<file path="config.mk">
export PLATFORM = ihp-sg13g2
export DESIGN_NAME = rfphoenix_thread_sched
export DESIGN_NICKNAME = d
export VERILOG_FILES = /design/src/rtl/rfphoenix_thread_sched_pkg.sv /design/src/rtl/rfphoenix_thread_sched_rr_pick.sv /design/src/rtl/rfphoenix_thread_sched.sv
export SDC_FILE = /design/constraint.sdc
export NUM_CORES = 1
export LEC_CHECK = 0
export BUFFER_PORTS_ARGS = -buffer_cell sg13g2_buf_4
export CAP_MARGIN = 10
export CORE_ASPECT_RATIO = 1.75
export CORE_MARGIN = 35
export CORE_UTILIZATION = 45
export CTS_CLUSTER_SIZE = 5
export DETAILED_ROUTE_END_ITERATION = 10
export PLACE_DENSITY = 0.66
export SLEW_MARGIN = 40
export SYNTH_ARGS = -nofsm -noshare
export SYNTH_HDL_FRONTEND = slang
export SYNTH_HIERARCHICAL = 1
export SYNTH_SLANG_ARGS = --single-unit
</file>
<file path="constraint.sdc">
create_clock -name clk_i -period 3.2 [get_ports clk_i]
set_clock_uncertainty 0.05 [all_clocks]
set_input_delay 0.48 -clock clk_i [delete_from_list [all_inputs] [get_ports clk_i]]
set_output_delay 0.48 -clock clk_i [all_outputs]
set_load 0.1 [all_outputs]
</file>
<file path="src/rtl/rfphoenix_thread_sched_pkg.sv">
`default_nettype none
// ============================================================================
//  Module      : rfPhoenixPkg
//  Description : Shared thread-id / order-tag types and the per-thread
//                scheduler state record used by the rfPhoenix thread scheduler.
//  Revision    : 1.0  initial release
// ============================================================================
package rfPhoenixPkg;

    localparam int NTHREADS = 4;
    localparam int TidMSB   = $clog2(NTHREADS) - 1;

    typedef logic [TidMSB:0] Tid;
    typedef logic [11:0]     order_tag_t;

    // Per-thread scheduler state: sleep flag, I$-miss backoff, in-flight count
    typedef struct packed {
        logic       sleep;
        logic [4:0] imiss_cnt;
        logic [3:0] inflight;
    } sched_state_t;

    localparam order_tag_t SCHED_TAG_RST = 12'h000;

endpackage
`default_nettype wire

</file>
<file path="src/rtl/rfphoenix_thread_sched_rr_pick.sv">
`default_nettype none
// ============================================================================
//  Module      : rfphoenix_rr_pick
//  Description : Rotating-priority picker. Returns the first asserted request
//                scanning upward from last+1 with wrap-around.
//  Revision    : 1.0  initial release
// ============================================================================
module rfphoenix_rr_pick #(
    parameter int N_REQ = 4,
    parameter int IDX_W = 2
) (
    input  logic [N_REQ-1:0] i_req,
    input  logic [IDX_W-1:0] i_last,
    output logic [IDX_W-1:0] o_winner,
    output logic             o_found
);

    logic [IDX_W-1:0] w_idx;

    // Scan candidates last+1 .. last+N_REQ (mod N_REQ); first hit wins
    always_comb begin
        o_winner = '0;
        o_found  = 1'b0;
        w_idx    = '0;
        for (int i = 1; i <= N_REQ; i++) begin
            w_idx = IDX_W'((int'(i_last) + i) % N_REQ);
            if (!o_found && i_req[w_idx]) begin
                o_found  = 1'b1;
                o_winner = w_idx;
            end
        end
    end

endmodule
`default_nettype wire

</file>
<file path="src/rtl/rfphoenix_thread_sched.sv">
`default_nettype none
// ============================================================================
//  Module      : rfphoenix_thread_sched
//  Description : Per-cycle round-robin thread issue scheduler. Skips threads
//                that are asleep, in I$-miss backoff or at their in-flight
//                limit, and stamps every issued slot with a 12-bit order tag.
//                Optional: RFPHOENIX_THREAD_PRIO_EN adds a 2-bit per-thread
//                priority input; highest priority wins, RR among equals.
//  Revision    : 1.0  initial release
// ============================================================================
module rfphoenix_thread_sched
    import rfPhoenixPkg::*;
#(
    parameter int                  MAX_INFLIGHT  = 4,
    parameter logic [4:0]          IMISS_BACKOFF = 5'd16,
    parameter logic [NTHREADS-1:0] RST_AWAKE     = NTHREADS'(1)
) (
    input  logic                  clk_i,
    input  logic                  rst_ni,
    input  logic [NTHREADS-1:0]   sleep_set_i,
    input  logic [NTHREADS-1:0]   sleep_clr_i,
    input  logic                  imiss_i,
    input  logic [TidMSB:0]       imiss_tid_i,
    input  logic [NTHREADS-1:0]   imiss_clr_i,
    input  logic                  retire_i,
    input  logic [TidMSB:0]       retire_tid_i,
    input  logic                  flush_i,
    input  logic [TidMSB:0]       flush_tid_i,
    input  logic                  stall_i,
`ifdef RFPHOENIX_THREAD_PRIO_EN
    input  logic [NTHREADS*2-1:0] prio_i,
`endif
    output logic                  issue_v_o,
    output logic [TidMSB:0]       issue_tid_o,
    output logic [11:0]           issue_tag_o,
    output logic [NTHREADS-1:0]   eligible_o,
    output logic                  idle_o
);

    localparam logic [3:0] c_max_inflight = 4'(MAX_INFLIGHT);

    sched_state_t        r_st [NTHREADS];
    Tid                  r_last;
    logic                r_issue_v;
    Tid                  r_issue_tid;
    order_tag_t          r_issue_tag;
    order_tag_t          r_next_tag;

    logic [NTHREADS-1:0] w_elig;
    logic [NTHREADS-1:0] w_req;
    logic [NTHREADS-1:0] w_sel;
    logic [NTHREADS-1:0] w_ret;
    logic [NTHREADS-1:0] w_flush;
    logic [NTHREADS-1:0] w_miss;
    Tid                  w_winner;
    logic                w_found;
    logic                w_load;

    // New slot may be registered whenever the output is empty or being consumed
    assign w_load = !r_issue_v || !stall_i;

    generate
        for (genvar t = 0; t < NTHREADS; t++) begin : g_thread
            assign w_flush[t] = flush_i  && (flush_tid_i  == Tid'(t));
            assign w_ret[t]   = retire_i && (retire_tid_i == Tid'(t));
            assign w_miss[t]  = imiss_i  && (imiss_tid_i  == Tid'(t));
            assign w_sel[t]   = w_load && w_found && (w_winner == Tid'(t));
            // The thread being flushed this cycle must not win a new slot
            assign w_elig[t]  = !r_st[t].sleep
                              && (r_st[t].imiss_cnt == 5'd0)
                              && (r_st[t].inflight < c_max_inflight)
                              && !w_flush[t];
        end
    endgenerate

`ifdef RFPHOENIX_THREAD_PRIO_EN
    logic [1:0] w_top_prio;

    // Keep only eligible threads at the highest priority level present
    always_comb begin
        w_top_prio = 2'd0;
        w_req      = '0;
        for (int t = 0; t < NTHREADS; t++) begin
            if (w_elig[t] && (prio_i[2*t +: 2] > w_top_prio)) begin
                w_top_prio = prio_i[2*t +: 2];
            end
        end
        for (int t = 0; t < NTHREADS; t++) begin
            w_req[t] = w_elig[t] && (prio_i[2*t +: 2] == w_top_prio);
        end
    end
`else
    assign w_req = w_elig;
`endif

    rfphoenix_rr_pick #(
        .N_REQ (NTHREADS),
        .IDX_W (TidMSB + 1)
    ) u_pick (
        .i_req    (w_req),
        .i_last   (r_last),
        .o_winner (w_winner),
        .o_found  (w_found)
    );

    // Per-thread sleep, I$-miss backoff and in-flight bookkeeping
    always_ff @(posedge clk_i or negedge rst_ni) begin
        if (!rst_ni) begin
            for (int t = 0; t < NTHREADS; t++) begin
                r_st[t].sleep     <= ~RST_AWAKE[t];
                r_st[t].imiss_cnt <= 5'd0;
                r_st[t].inflight  <= 4'd0;
            end
        end else begin
            for (int t = 0; t < NTHREADS; t++) begin
                // Set dominates clear when both arrive together
                if (sleep_set_i[t]) begin
                    r_st[t].sleep <= 1'b1;
                end else if (sleep_clr_i[t]) begin
                    r_st[t].sleep <= 1'b0;
                end

                // A fresh miss restarts backoff even if a fill clear arrives
                if (w_miss[t]) begin
                    r_st[t].imiss_cnt <= IMISS_BACKOFF;
                end else if (imiss_clr_i[t]) begin
                    r_st[t].imiss_cnt <= 5'd0;
                end else if (r_st[t].imiss_cnt != 5'd0) begin
                    r_st[t].imiss_cnt <= r_st[t].imiss_cnt - 5'd1;
                end

                // Flush wipes the count; select and retire together cancel out
                if (w_flush[t]) begin
                    r_st[t].inflight <= 4'd0;
                end else if (w_sel[t] && !w_ret[t]) begin
                    r_st[t].inflight <= r_st[t].inflight + 4'd1;
                end else if (w_ret[t] && !w_sel[t] && (r_st[t].inflight != 4'd0)) begin
                    r_st[t].inflight <= r_st[t].inflight - 4'd1;
                end
            end
        end
    end

    // Issue slot register, RR pointer and order-tag counter
    always_ff @(posedge clk_i or negedge rst_ni) begin
        if (!rst_ni) begin
            r_issue_v   <= 1'b0;
            r_issue_tid <= '0;
            r_issue_tag <= SCHED_TAG_RST;
            r_next_tag  <= SCHED_TAG_RST;
            r_last      <= Tid'(NTHREADS - 1);
        end else if (w_load) begin
            if (w_found) begin
                r_issue_v   <= 1'b1;
                r_issue_tid <= w_winner;
                r_issue_tag <= r_next_tag;
                r_next_tag  <= r_next_tag + 12'd1;
                r_last      <= w_winner;
            end else begin
                r_issue_v   <= 1'b0;
            end
        end else if (flush_i && (flush_tid_i == r_issue_tid)) begin
            // A stalled slot whose thread is flushed is dropped
            r_issue_v <= 1'b0;
        end
    end

    assign issue_v_o   = r_issue_v;
    assign issue_tid_o = r_issue_tid;
    assign issue_tag_o = r_issue_tag;
    assign eligible_o  = w_elig;
    assign idle_o      = !r_issue_v && !(|w_elig);

endmodule
`default_nettype wire
</file>
<file path="ihp-sg13g2_excerpts/config.mk">
# From ihp-sg13g2/config.mk (excerpt)
# The design's config.mk overrides what is set with ?=.
export DONT_USE_CELLS += \
sg13g2_lgcp_1 \
sg13g2_sighold \
sg13g2_slgcp_1 \
sg13g2_dfrbp_2
export IO_PLACER_V ?= Metal2
export IO_PLACER_H ?= Metal3
export MIN_ROUTING_LAYER    ?= Metal2
export MAX_ROUTING_LAYER    ?= Metal5
</file>
<file path="ihp-sg13g2_excerpts/tech.lef">
# From ihp-sg13g2/lef/sg13g2_tech.lef (excerpt)
LAYER Metal1
  TYPE ROUTING ;
  DIRECTION HORIZONTAL ;
  PITCH 0.42 ;
  WIDTH 0.16 ;
END Metal1
LAYER Metal2
  TYPE ROUTING ;
  DIRECTION VERTICAL ;
  PITCH 0.48 ;
  WIDTH 0.20 ;
END Metal2
LAYER Metal3
  TYPE ROUTING ;
  DIRECTION HORIZONTAL ;
  PITCH 0.42 ;
  WIDTH 0.20 ;
END Metal3
LAYER Metal4
  TYPE ROUTING ;
  DIRECTION VERTICAL ;
  PITCH 0.48 ;
  WIDTH 0.20 ;
END Metal4
LAYER Metal5
  TYPE ROUTING ;
  DIRECTION HORIZONTAL ;
  PITCH 0.42 ;
  WIDTH 0.20 ;
END Metal5
# From ihp-sg13g2/lef/sg13g2_stdcell.lef (excerpt)
SITE CoreSite
  CLASS CORE ;
  SIZE 0.48 BY 3.78 ;
END CoreSite
</file>
<file path="ihp-sg13g2_excerpts/setRC.tcl">
# From ihp-sg13g2/setRC.tcl (excerpt)
# kohm/um and pF/um, for estimates until the routed wires are extracted.
set_layer_rc -layer Metal2 -resistance 2.53519E-03 -capacitance 1.69121E-04
set_layer_rc -layer Metal3 -resistance 1.54329E-03 -capacitance 1.82832E-04
set_layer_rc -layer Metal4 -resistance 6.31424E-04 -capacitance 1.66454E-04
set_layer_rc -layer Metal5 -resistance 6.84051E-04 -capacitance 8.57431E-05
set_wire_rc -signal -resistance 2.07259E-03 -capacitance 1.73072E-04
set_wire_rc -clock -resistance 2.48603E-03 -capacitance 1.44812E-04
</file>
<file path="ihp-sg13g2_excerpts/cells.lib">
/* Excerpt of the cell library that the flow read, with its values unchanged. It holds, for a
   selection of cell families, the type with the most total area after synthesis of the first run.
   Some cells of the worst setup path after synthesis of the first run are included. Some of that
   path's arcs have their delay table, with only the index points near the path's slews and loads.
   Further tables are examples, with their first few index points only. Other cells, attributes and
   tables are omitted. */
/* ihp-sg13g2/lib/sg13g2_stdcell_typ_1p20V_25C.lib */
library (sg13g2_stdcell_typ_1p20V_25C) {
  delay_model : table_lookup;
  capacitive_load_unit (1,pf);
  leakage_power_unit : "1pW";
  time_unit : "1ns";
  voltage_unit : "1V";
  input_threshold_pct_fall : 50;
  input_threshold_pct_rise : 50;
  nom_temperature : 25;
  nom_voltage : 1.2;
  output_threshold_pct_fall : 50;
  output_threshold_pct_rise : 50;
  slew_lower_threshold_pct_fall : 20;
  slew_lower_threshold_pct_rise : 20;
  slew_upper_threshold_pct_fall : 80;
  slew_upper_threshold_pct_rise : 80;
  operating_conditions (sg13g2_stdcell_typ_1p20V_25C) {
    process : 1;
    temperature : 25;
    voltage : 1.2;
  }
  power_lut_template (POWER_7x7ds1) {
    variable_1 : input_transition_time;
    variable_2 : total_output_net_capacitance;
  }
  lu_table_template (TIMING_DELAY_7x7ds1) {
    variable_1 : input_net_transition;
    variable_2 : total_output_net_capacitance;
  }
  power_lut_template (passive_POWER_7x1ds1) {
    variable_1 : input_transition_time;
  }
  cell (sg13g2_and2_1) {
    area : 9.072;
    pin (X) {
      direction : "output";
      function : "(A*B)";
      max_capacitance : 0.3;
      timing () {
        related_pin : "B";
        timing_sense : positive_unate;
        timing_type : combinational;
        cell_fall (TIMING_DELAY_7x7ds1) {
          index_1 ("0.0186, 0.0966, 0.174");
          index_2 ("0.0648, 0.108, 0.18, 0.3");
          values ( \
            "0.210706, 0.306659, 0.466508, 0.732921", \
            "0.247848, 0.344, 0.503835, 0.770086", \
            "0.272913, 0.36892, 0.528953, 0.795142" \
          );
        }
      }
    }
    pin (A) {
      direction : "input";
      capacitance : 0.00254256;
    }
    pin (B) {
      direction : "input";
      capacitance : 0.00253612;
    }
  }
  cell (sg13g2_dfrbpq_1) {
    area : 48.9888;
    cell_leakage_power : 510.516;
    pin (Q) {
      direction : "output";
      function : "IQ";
      max_capacitance : 0.3;
    }
    pin (CLK) {
      direction : "input";
      capacitance : 0.00276968;
      internal_power () {
        rise_power (passive_POWER_7x1ds1) {
          index_1 ("0.0186, 0.0966, 0.174");
          values ( \
            "0.0110468, 0.0106605, 0.0106869" \
          );
        }
      }
    }
    pin (D) {
      direction : "input";
      capacitance : 0.00141962;
    }
    pin (RESET_B) {
      direction : "input";
      capacitance : 0.00508666;
    }
    ff (IQ,IQN) {
      clear : "RESET_B'";
      clocked_on : "CLK";
      next_state : "D";
    }
  }
  cell (sg13g2_mux2_1) {
    area : 18.144;
    cell_leakage_power : 246.339;
    pin (X) {
      direction : "output";
      function : "(!S*A0)+(S*A1)";
      max_capacitance : 0.3;
      internal_power () {
        related_pin : "S";
        rise_power (POWER_7x7ds1) {
          index_1 ("0.0186, 0.0966");
          index_2 ("0.001, 0.0234");
          values ( \
            "0.00907677, 0.00945737", \
            "0.00898543, 0.00934673" \
          );
        }
      }
    }
    pin (A0) {
      direction : "input";
      capacitance : 0.00278055;
    }
    pin (A1) {
      direction : "input";
      capacitance : 0.00288461;
    }
    pin (S) {
      direction : "input";
      capacitance : 0.00505031;
    }
  }
  cell (sg13g2_nor2b_1) {
    area : 9.072;
    pin (Y) {
      direction : "output";
      function : "!(A+!B_N)";
      max_capacitance : 0.3;
      timing () {
        related_pin : "B_N";
        timing_sense : positive_unate;
        timing_type : combinational;
        cell_rise (TIMING_DELAY_7x7ds1) {
          index_1 ("0.0186, 0.0966, 0.174");
          index_2 ("0.001, 0.0234");
          values ( \
            "0.0718906, 0.203199", \
            "0.105429, 0.236985", \
            "0.126989, 0.258726" \
          );
        }
      }
    }
    pin (A) {
      direction : "input";
      capacitance : 0.00292348;
    }
    pin (B_N) {
      direction : "input";
      capacitance : 0.00226593;
    }
  }
  cell (sg13g2_nor3_1) {
    area : 9.072;
    cell_leakage_power : 95.0841;
    pin (Y) {
      direction : "output";
      function : "!(A+B+C)";
      max_capacitance : 0.3;
    }
    pin (A) {
      direction : "input";
      capacitance : 0.00301098;
    }
    pin (B) {
      direction : "input";
      capacitance : 0.00302226;
    }
    pin (C) {
      direction : "input";
      capacitance : 0.00289876;
    }
  }
  cell (sg13g2_nor4_1) {
    area : 10.8864;
    pin (Y) {
      direction : "output";
      function : "!(A+B+C+D)";
      max_capacitance : 0.3;
      timing () {
        related_pin : "C";
        timing_sense : negative_unate;
        timing_type : combinational;
        cell_rise (TIMING_DELAY_7x7ds1) {
          index_1 ("0.174, 0.3294, 0.6408, 1.263");
          index_2 ("0.0648, 0.108");
          values ( \
            "0.902999, 1.41077", \
            "0.954189, 1.46602", \
            "1.06015, 1.56927", \
            "1.25439, 1.78005" \
          );
        }
      }
      timing () {
        related_pin : "D";
        timing_sense : negative_unate;
        timing_type : combinational;
        cell_fall (TIMING_DELAY_7x7ds1) {
          index_1 ("0.0966, 0.174, 0.3294");
          index_2 ("0.001, 0.0234");
          values ( \
            "0.0511428, 0.123533", \
            "0.0647452, 0.158773", \
            "0.0816772, 0.211649" \
          );
        }
      }
    }
    pin (A) {
      direction : "input";
      capacitance : 0.00298675;
    }
    pin (B) {
      direction : "input";
      capacitance : 0.003003;
    }
    pin (C) {
      direction : "input";
      capacitance : 0.00297233;
    }
    pin (D) {
      direction : "input";
      capacitance : 0.00283259;
    }
  }
  cell (sg13g2_o21ai_1) {
    area : 9.072;
    cell_leakage_power : 126.64;
    pin (Y) {
      direction : "output";
      function : "!((A1+A2)*B1)";
      max_capacitance : 0.3;
    }
    pin (A1) {
      direction : "input";
      capacitance : 0.00337155;
    }
    pin (A2) {
      direction : "input";
      capacitance : 0.0033406;
    }
    pin (B1) {
      direction : "input";
      capacitance : 0.00320963;
    }
  }
  cell (sg13g2_xnor2_1) {
    area : 14.5152;
    cell_leakage_power : 194.767;
    pin (Y) {
      direction : "output";
      function : "!(A^B)";
      max_capacitance : 0.3;
    }
    pin (A) {
      direction : "input";
      capacitance : 0.00562179;
    }
    pin (B) {
      direction : "input";
      capacitance : 0.00508831;
    }
  }
}
</file>
Cells and area after synthesis of the first run, for the excerpt's cell types --
Instances and area:
- dfrbpq_1 | count 69, total area 3380.2 sq um
- mux2_1 | count 15, total area 272.2 sq um
- o21ai_1 | count 27, total area 244.9 sq um
- nor3_1 | count 25, total area 226.8 sq um
- xnor2_1 | count 15, total area 217.7 sq um
- nor2b_1 | count 16, total area 145.2 sq um
- and2_1 | count 11, total area 99.8 sq um
- nor4_1 | count 9, total area 98.0 sq um
- other types (23) | count 183, total area 1768.9 sq um
- all cells | count 370, total area 6453.6 sq um

Cell delays on the worst setup path before layout of the first run --
OpenSTA, ideal clock, no wires.
Launch: path type input to output, arrival at the input port 0.4800 ns
Arc by arc:
- nor2b_1 | pins B_N->Y, edge in and out rise->rise, input transition 0.0000 ns, output load 0.0110 pF, arc delay 0.1227 ns, arrival at the output 0.6027 ns
- nor2b_1 | pins B_N->Y, edge in and out rise->rise, input transition 0.1083 ns, output load 0.0176 pF, arc delay 0.2062 ns, arrival at the output 0.8089 ns
- nor4_1 | pins D->Y, edge in and out rise->fall, input transition 0.1613 ns, output load 0.0025 pF, arc delay 0.0685 ns, arrival at the output 0.8774 ns
- and2_1 | pins B->X, edge in and out fall->fall, input transition 0.0454 ns, output load 0.1172 pF, arc delay 0.3398 ns, arrival at the output 1.2172 ns
- nor4_1 | pins C->Y, edge in and out fall->rise, input transition 0.3619 ns, output load 0.1000 pF, arc delay 1.3821 ns, arrival at the output 2.5993 ns
At the end point: data arrival time 2.5993 ns, data required time 2.6700 ns, path slack 0.0707 ns

==> flow_summary_export.csv, run 1 <==
group,metric,value,unit
drt,wl,12000,um
yosys,synth_top_cell_by_area,"dfrbpq_1",
yosys,synth.avg_cell_area,17.4,um^2
grt,grt_pass1_vias,2856,
drt,wire_per_inst,26.7,um
setup_path,slowest_delay,0.27,ns
setup_path,path_max_fanout,7,
yosys,synth_seq_cells,69,
floorplanning,taps,0,
setup_path,cp-startpoint,"flush_i",
setup_path,critPathKind,"in -> reg",
clocking,clock_latency,0.30,ns
sta,period_minus_slack,2.40,ns
yosys,synthTopCellsByCount,"dfrbpq_1 (69), nor2_1 (28), o21ai_1 (27), nor3_1 (25), nand2_1 (23)",
setup_path,rr_startpoint,"r_st[24]$_DFFE_PN0P_",
setup_path,crit_arrival,2.52,ns
yosys,synthCells,370,
setup_path,crit_family,"simple AND/OR/NAND/NOR gates",
place,portBuffers,43,
sta,rsz0062_at_grt,"false",
finish,nets,465,
sta,clock.fmax,417,MHz
drt,vias_per_cell,6.52,
pwr,powerDensity,456,nW/um^2
floorplanning,core,14000,um^2
yosys,yosysWarnings,4,
yosys,synthesis.area,6450,um^2
grt,grt_usage,4.55,%
floorplanning,die_area,36700,um^2
setup_path,cp_cell_sequence,"buf_4, nor2b_1, nor2b_1, nor4_1, and2_1, o21ai_1, o21ai_1, a221oi_1, nor2b_1, nand3_1, nor3_1, xnor2_1, nor3_1",
place,hpwl,9580,um
floorplanning,ios,44,
clocking,holdBufCountCts,0,
floorplanning,die_w,161,um
yosys,ys_seq_area_share,52.4,%
drt,ant_nets,0,
setup_path,required,3.32,ns
grt,antenna_found_initial,0,
clocking,post-cts-setup-buffers,0,
pwr,ir_drop,3.11,mV
sta,worst_pin_slew,0.332,ns
floorplanning,num_rows,41,
sta,report.final.slew_viol_count,0,
clocking,clk_path_buf_depth,2,
yosys,synth_top_area_share,52.4,%
setup_path,crit_path_end_kind,"flip-flop",
pwr,power.total,0.00362,W
clocking,cts_resized,0,
clocking,htreeDepth,4,
finish,drive_above_1_share,14.4,%
sta,setup_violations,0,
drt,route.detailed.drc,0,
drt,drtIter0Drc,148,
grt,grt_max_degree,17,
grt,grt.overflow.total,0,
sta,max_slew_margin,86.8,%
setup_path,cp_slowest_cell,"a221oi_1",
hold_path,worstHoldStart,"r_next_tag[11]$_DFFE_PN0P_",
clocking,clock-sinks,69,
finish,fin_cells,450,
sta,drv_fanout,1,
run,cap_violations,0,
clocking,root_buffer,"buf_8",
yosys,synth-main-ff-cell,"dfrbpq_1",
floorplanning,die_h,228,um
floorplanning,initial_core_util,46.1,%
run_status,status,"finished with violations",
yosys,syn-num-nets,394,
pwr,power.leakage,434,nW
drt,first_pass_iters,4,
place,placed_cells,422,
clocking,cts_buffers,17,
setup_path,worstPathBufferInverterCount,1,
clocking,clk_pin_slew,0.03,ns
setup_path,critPathLaunchType,"input pin",
finish,n_antenna_cell,0,
sta,hold_viol_final,0,
yosys,synth_most_common_cell,"dfrbpq_1",
yosys,ys_top_cells_by_area,"dfrbpq_1 (52%), mux2_1 (4.2%), o21ai_1 (3.8%), nor3_1 (3.5%), xnor2_1 (3.4%)",
hold_path,hold_class,"reg -> reg",
setup_path,critPathMostFrequentCell,"nor2b_1",
clocking,cts_tree,"done",
drt,vias,2934,
run_status,violations,"max-fanout violations",
finish,syn_to_final_growth,23.1,%
sta,period_share,74.9,%
yosys,netlist-cell-type-count,31,
grt,grt_pass1_wl,18700,um
sta,tns,0,ns
place,gp_congestion,0.513,
worst paths after layout:
| kind | to | cells past startpoint | slack, ns |
|---|---|---|---|
| min | r_next_tag[11]$_DFFE_PN0P_ | 1 | 0.23 |
| max | r_st[13]$_DFFE_PN0P_ | 13 | 0.80 |
| min in group asynchronous | r_st[6]$_DFFE_PN0P_ | 1 | 0.35 |
| max in group asynchronous | issue_tag_o[9]$_DFFE_PN0P_ | 4 | 1.99 |
| max reg2reg | r_st[3]$_DFFE_PN0P_ | 11 | 0.84 |
| min reg2reg | r_next_tag[11]$_DFFE_PN0P_ | 1 | 0.23 |
registers in the layout (all words and copies together) (netlist names):
register     count
r_next_tag      12
r_last           2
issue_v_o        1
issue_tag_o     12
issue_tid_o      2
r_st            40
cell type report:
type / count / area, um^2
Sequential cell: 69 / 3380
Inverter: 14 / 76.2
Timing Repair Buffer: 62 / 762
Clock inverter: 11 / 59.9
Fill cell: 737 / 6040
Clock buffer: 17 / 749
Multi-Input combinational cell: 277 / 2920
per-stage QoR:
step	utilization (%)	area [um^2]	hold slack (ns)	worst slack, ns
global placement	51.0	7130	0.222	0.627
detailed placement	51.0	7130	0.223	0.505
CTS	56.8	7940	0.230	0.825
floorplan	-	6450	0.210	0.0707
finish	56.8	7940	0.227	0.803
global route	56.8	7940	0.234	0.634
placed cells by master (no fill, tap or decap), types with 5 or more instances in the layout:
cell type	instances
nand3_1	13
dfrbpq_1	69
xor2_1	5
a21o_1	5
nor3_1	25
and4_1	8
mux2_1	15
a221oi_1	7
buf_16	16
a22oi_1	5
nor2_1	28
nor4_1	9
buf_4	43
nand2b_1	14
nand2_1	23
and2_1	11
buf_1	19
xnor2_1	15
o21ai_1	27
nand3b_1	6
a21oi_1	21
inv_1	25
nor2b_1	16
power breakdown:
part           total [W]  internal (W)  switching [W]
logic           0.000974      0.000371       0.000603
registers        0.00159       0.00146       0.000130
clock network    0.00106      0.000757       0.000299
metal layers:
layer | wire [um] | global-route usage (%) | vias up | part of all wire, %
Metal5 | 0 | 0 | - | 0
Metal4 | 319 | 0.0608 | 0 | 2.7
Metal3 | 5050 | 6.77 | 56 | 42
Metal2 | 6660 | 12.0 | 1336 | 55
Metal1 | - | - | 1542 | -
kinds of logic after synthesis:
kind of cell / count (synthesis) / synth area share (%)
buffers and inverters: 24 / 2.45
AOI/OAI and AO/OA: 66 / 10.4
xor gates and xnor gates: 20 / 4.50
and+or+nand+nor: 176 / 26.1
DFF: 69 / 52.4
muxes: 15 / 4.22
Note: power is estimated with default switching activity, not from simulation.
==> run 2, diff against run 1 <==
PLACE_DENSITY = 0.68   (was 0.66)
clock period = 1.9 ns   (was 3.2 ns; I/O delays follow)
==> flow_summary_export.csv, run 2 (same netlist as run 1, synthesis figures left out) <==
group,metric,value,unit
drt,wire_per_inst,26.0,um
floorplanning,die_area,36700,um^2
grt,grt_max_degree,17,
floorplanning,num_rows,41,
grt,grt_pass1_wl,20700,um
drt,vias,3220,
sta,report.final.slew_viol_count,0,
drt,first_pass_iters,4,
sta,max_slew_margin,86.4,%
pwr,power.leakage,397,nW
sta,clock.fmax,517,MHz
floorplanning,die_w,161,um
place,placed_cells,476,
setup_path,crit_arrival,2.06,ns
grt,grt_usage,5.07,%
finish,final_cell_area,8700,um^2
run_status,violations,"max-fanout violations, negative setup slack",
floorplanning,ios,44,
drt,drtIter0Drc,204,
pwr,swShare,28.8,%
setup_path,required,2.03,ns
clocking,clk_path_buf_depth,2,
sta,setup_violations,8,
clocking,htreeDepth,4,
clocking,holdBufCountCts,0,
floorplanning,die_h,228,um
sta,worst_pin_slew,0.341,ns
pwr,power_frac_clock,27.5,%
pwr,powerDensity,753,nW/um^2
place,place_area,7640,um^2
setup_path,crit_path_end_kind,"flip-flop",
clocking,clk_pin_slew,0.03,ns
place,portBuffers,43,
sta,rsz0062_at_grt,"true",
finish,drive_above_1_share,20.9,%
clocking,clock-sinks,69,
finish,layout_commonest_cell,"buf_1",
finish,n_antenna_cell,0,
drt,vias_per_cell,6.17,
finish,layout_common_cells,"buf_1 (73), dfrbpq_1 (67), buf_4 (42)",
setup_path,path_max_fanout,6,
hold_path,hold_class,"in -> reg",
pwr,pwr-share-comb,32.0,%
floorplanning,taps,0,
setup_path,critPathKind,"reg -> reg",
pwr,ir_drop,9.25,mV
sta,setup_slack,-0.0344,ns
sta,drv_fanout,1,
run,cap_violations,0,
clocking,cts_buffers,17,
grt,antenna_found_initial,0,
run_status,status,"finished with violations",
drt,route.detailed.drc,0,
sta,hold_viol_final,0,
pwr,p_int,0.00466,W
finish,nets,537,
place,pre_cts_slack,-0.113,ns
clocking,clock_latency,0.31,ns
pwr,power.switching,0.00189,W
sta,period_share,102,%
pwr,power.total,0.00655,W
finish,nFillCells,710,
floorplanning,core,14000,um^2
floorplanning,initial_core_util,46.1,%
finish,fin_util,62.2,%
finish,fin_cells,522,
grt,grt_pass1_vias,3112,
finish,top_register,"r_st",
drt,ant_nets,0,
place,gp_congestion,0.506,
finish,syn_to_final_growth,34.7,%
setup_path,critPathLaunchType,"flip-flop",
finish,largest_register_ffs,40,
sta,period_minus_slack,1.93,ns
drt,wl,13600,um
pwr,seq_power_share,40.4,%
clocking,cts_tree,"done",
place,hpwl,10400,um
clocking,root_buffer,"buf_8",
grt,grt.overflow.total,0,
==> run 2: layout make-up <==
class	count	area, um^2	share of cell area [%]
clock buffer	17	749	8.62
clock inverter	11	59.9	0.689
inverter	14	78.0	0.897
multi-input combinational	277	3010	34.6
sequential	69	3380	38.9
timing repair buffer	134	1410	16.3
==> run 2: final timing paths <==
| kind | from | to | slack, ns | depth (start not counted) |
|---|---|---|---|---|
| min | sleep_set_i[2] | r_st[19]$_DFFE_PN1P_ | 0.06 | 2 |
| max reg2reg | r_st[27]$_DFFE_PN0P_ | r_st[32]$_DFFE_PN0P_ | -0.03 | 12 |
| min in group asynchronous | rst_ni | issue_tag_o[7]$_DFFE_PN0P_ | 0.13 | 1 |
| max in group asynchronous | rst_ni | r_st[36]$_DFFE_PN0P_ | 1.12 | 3 |
| min reg2reg | r_next_tag[11]$_DFFE_PN0P_ | r_next_tag[11]$_DFFE_PN0P_ | 0.23 | 1 |
| max | r_st[27]$_DFFE_PN0P_ | r_st[32]$_DFFE_PN0P_ | -0.03 | 12 |
==> run 2: repair_timing <==
item                       4_1_cts  5_1_grt
gates cloned                     0        0
pin swaps                        2       18
gates resized for setup          1       24
setup endpoints to repair       11       24
setup buffers                    2       16
==> run 2: power groups by stage <==
stage | clock network [W] | registers, W | logic [W]
final | 0.00180 | 0.00265 | 0.00210
after global placement | 0 | 0.00266 | 0.00191
after floorplan | 0 | 0.00294 | 0.000985
after global routing | 0.00189 | 0.00268 | 0.00226
after detailed placement | 0 | 0.00266 | 0.00194
after CTS | 0.00182 | 0.00265 | 0.00197
==> run 2: critical path, stage by stage, from the launching register on <==
cell	delay [ns]
dfrbpq_2	0.19
nor4_2	0.17
and2_1	0.13
and4_2	0.20
nor2b_1	0.12
a221oi_1	0.11
buf_2	0.12
buf_8	0.08
nor4_2	0.19
nand4_1	0.16
buf_2	0.12
a21o_1	0.12
a21oi_2	0.05
==> run 2: through the flow <==
stage,hold WS [ns],setup TNS (ns)
CTS,0.0496,0
global route,0.0474,-1.89
global placement,0.219,-0.578
detailed placement,0.224,-1.09
floorplan,0.210,-2.81
finish,0.0627,-0.153
==> run 2: routing by layer <==
metal	wire, um	vias to the layer above	global-route usage (%)
Metal5	0	-	0
Metal2	7890	1470	14.2
Metal4	493	0	0
Metal3	5190	79	6.90
Metal1	-	1671	-
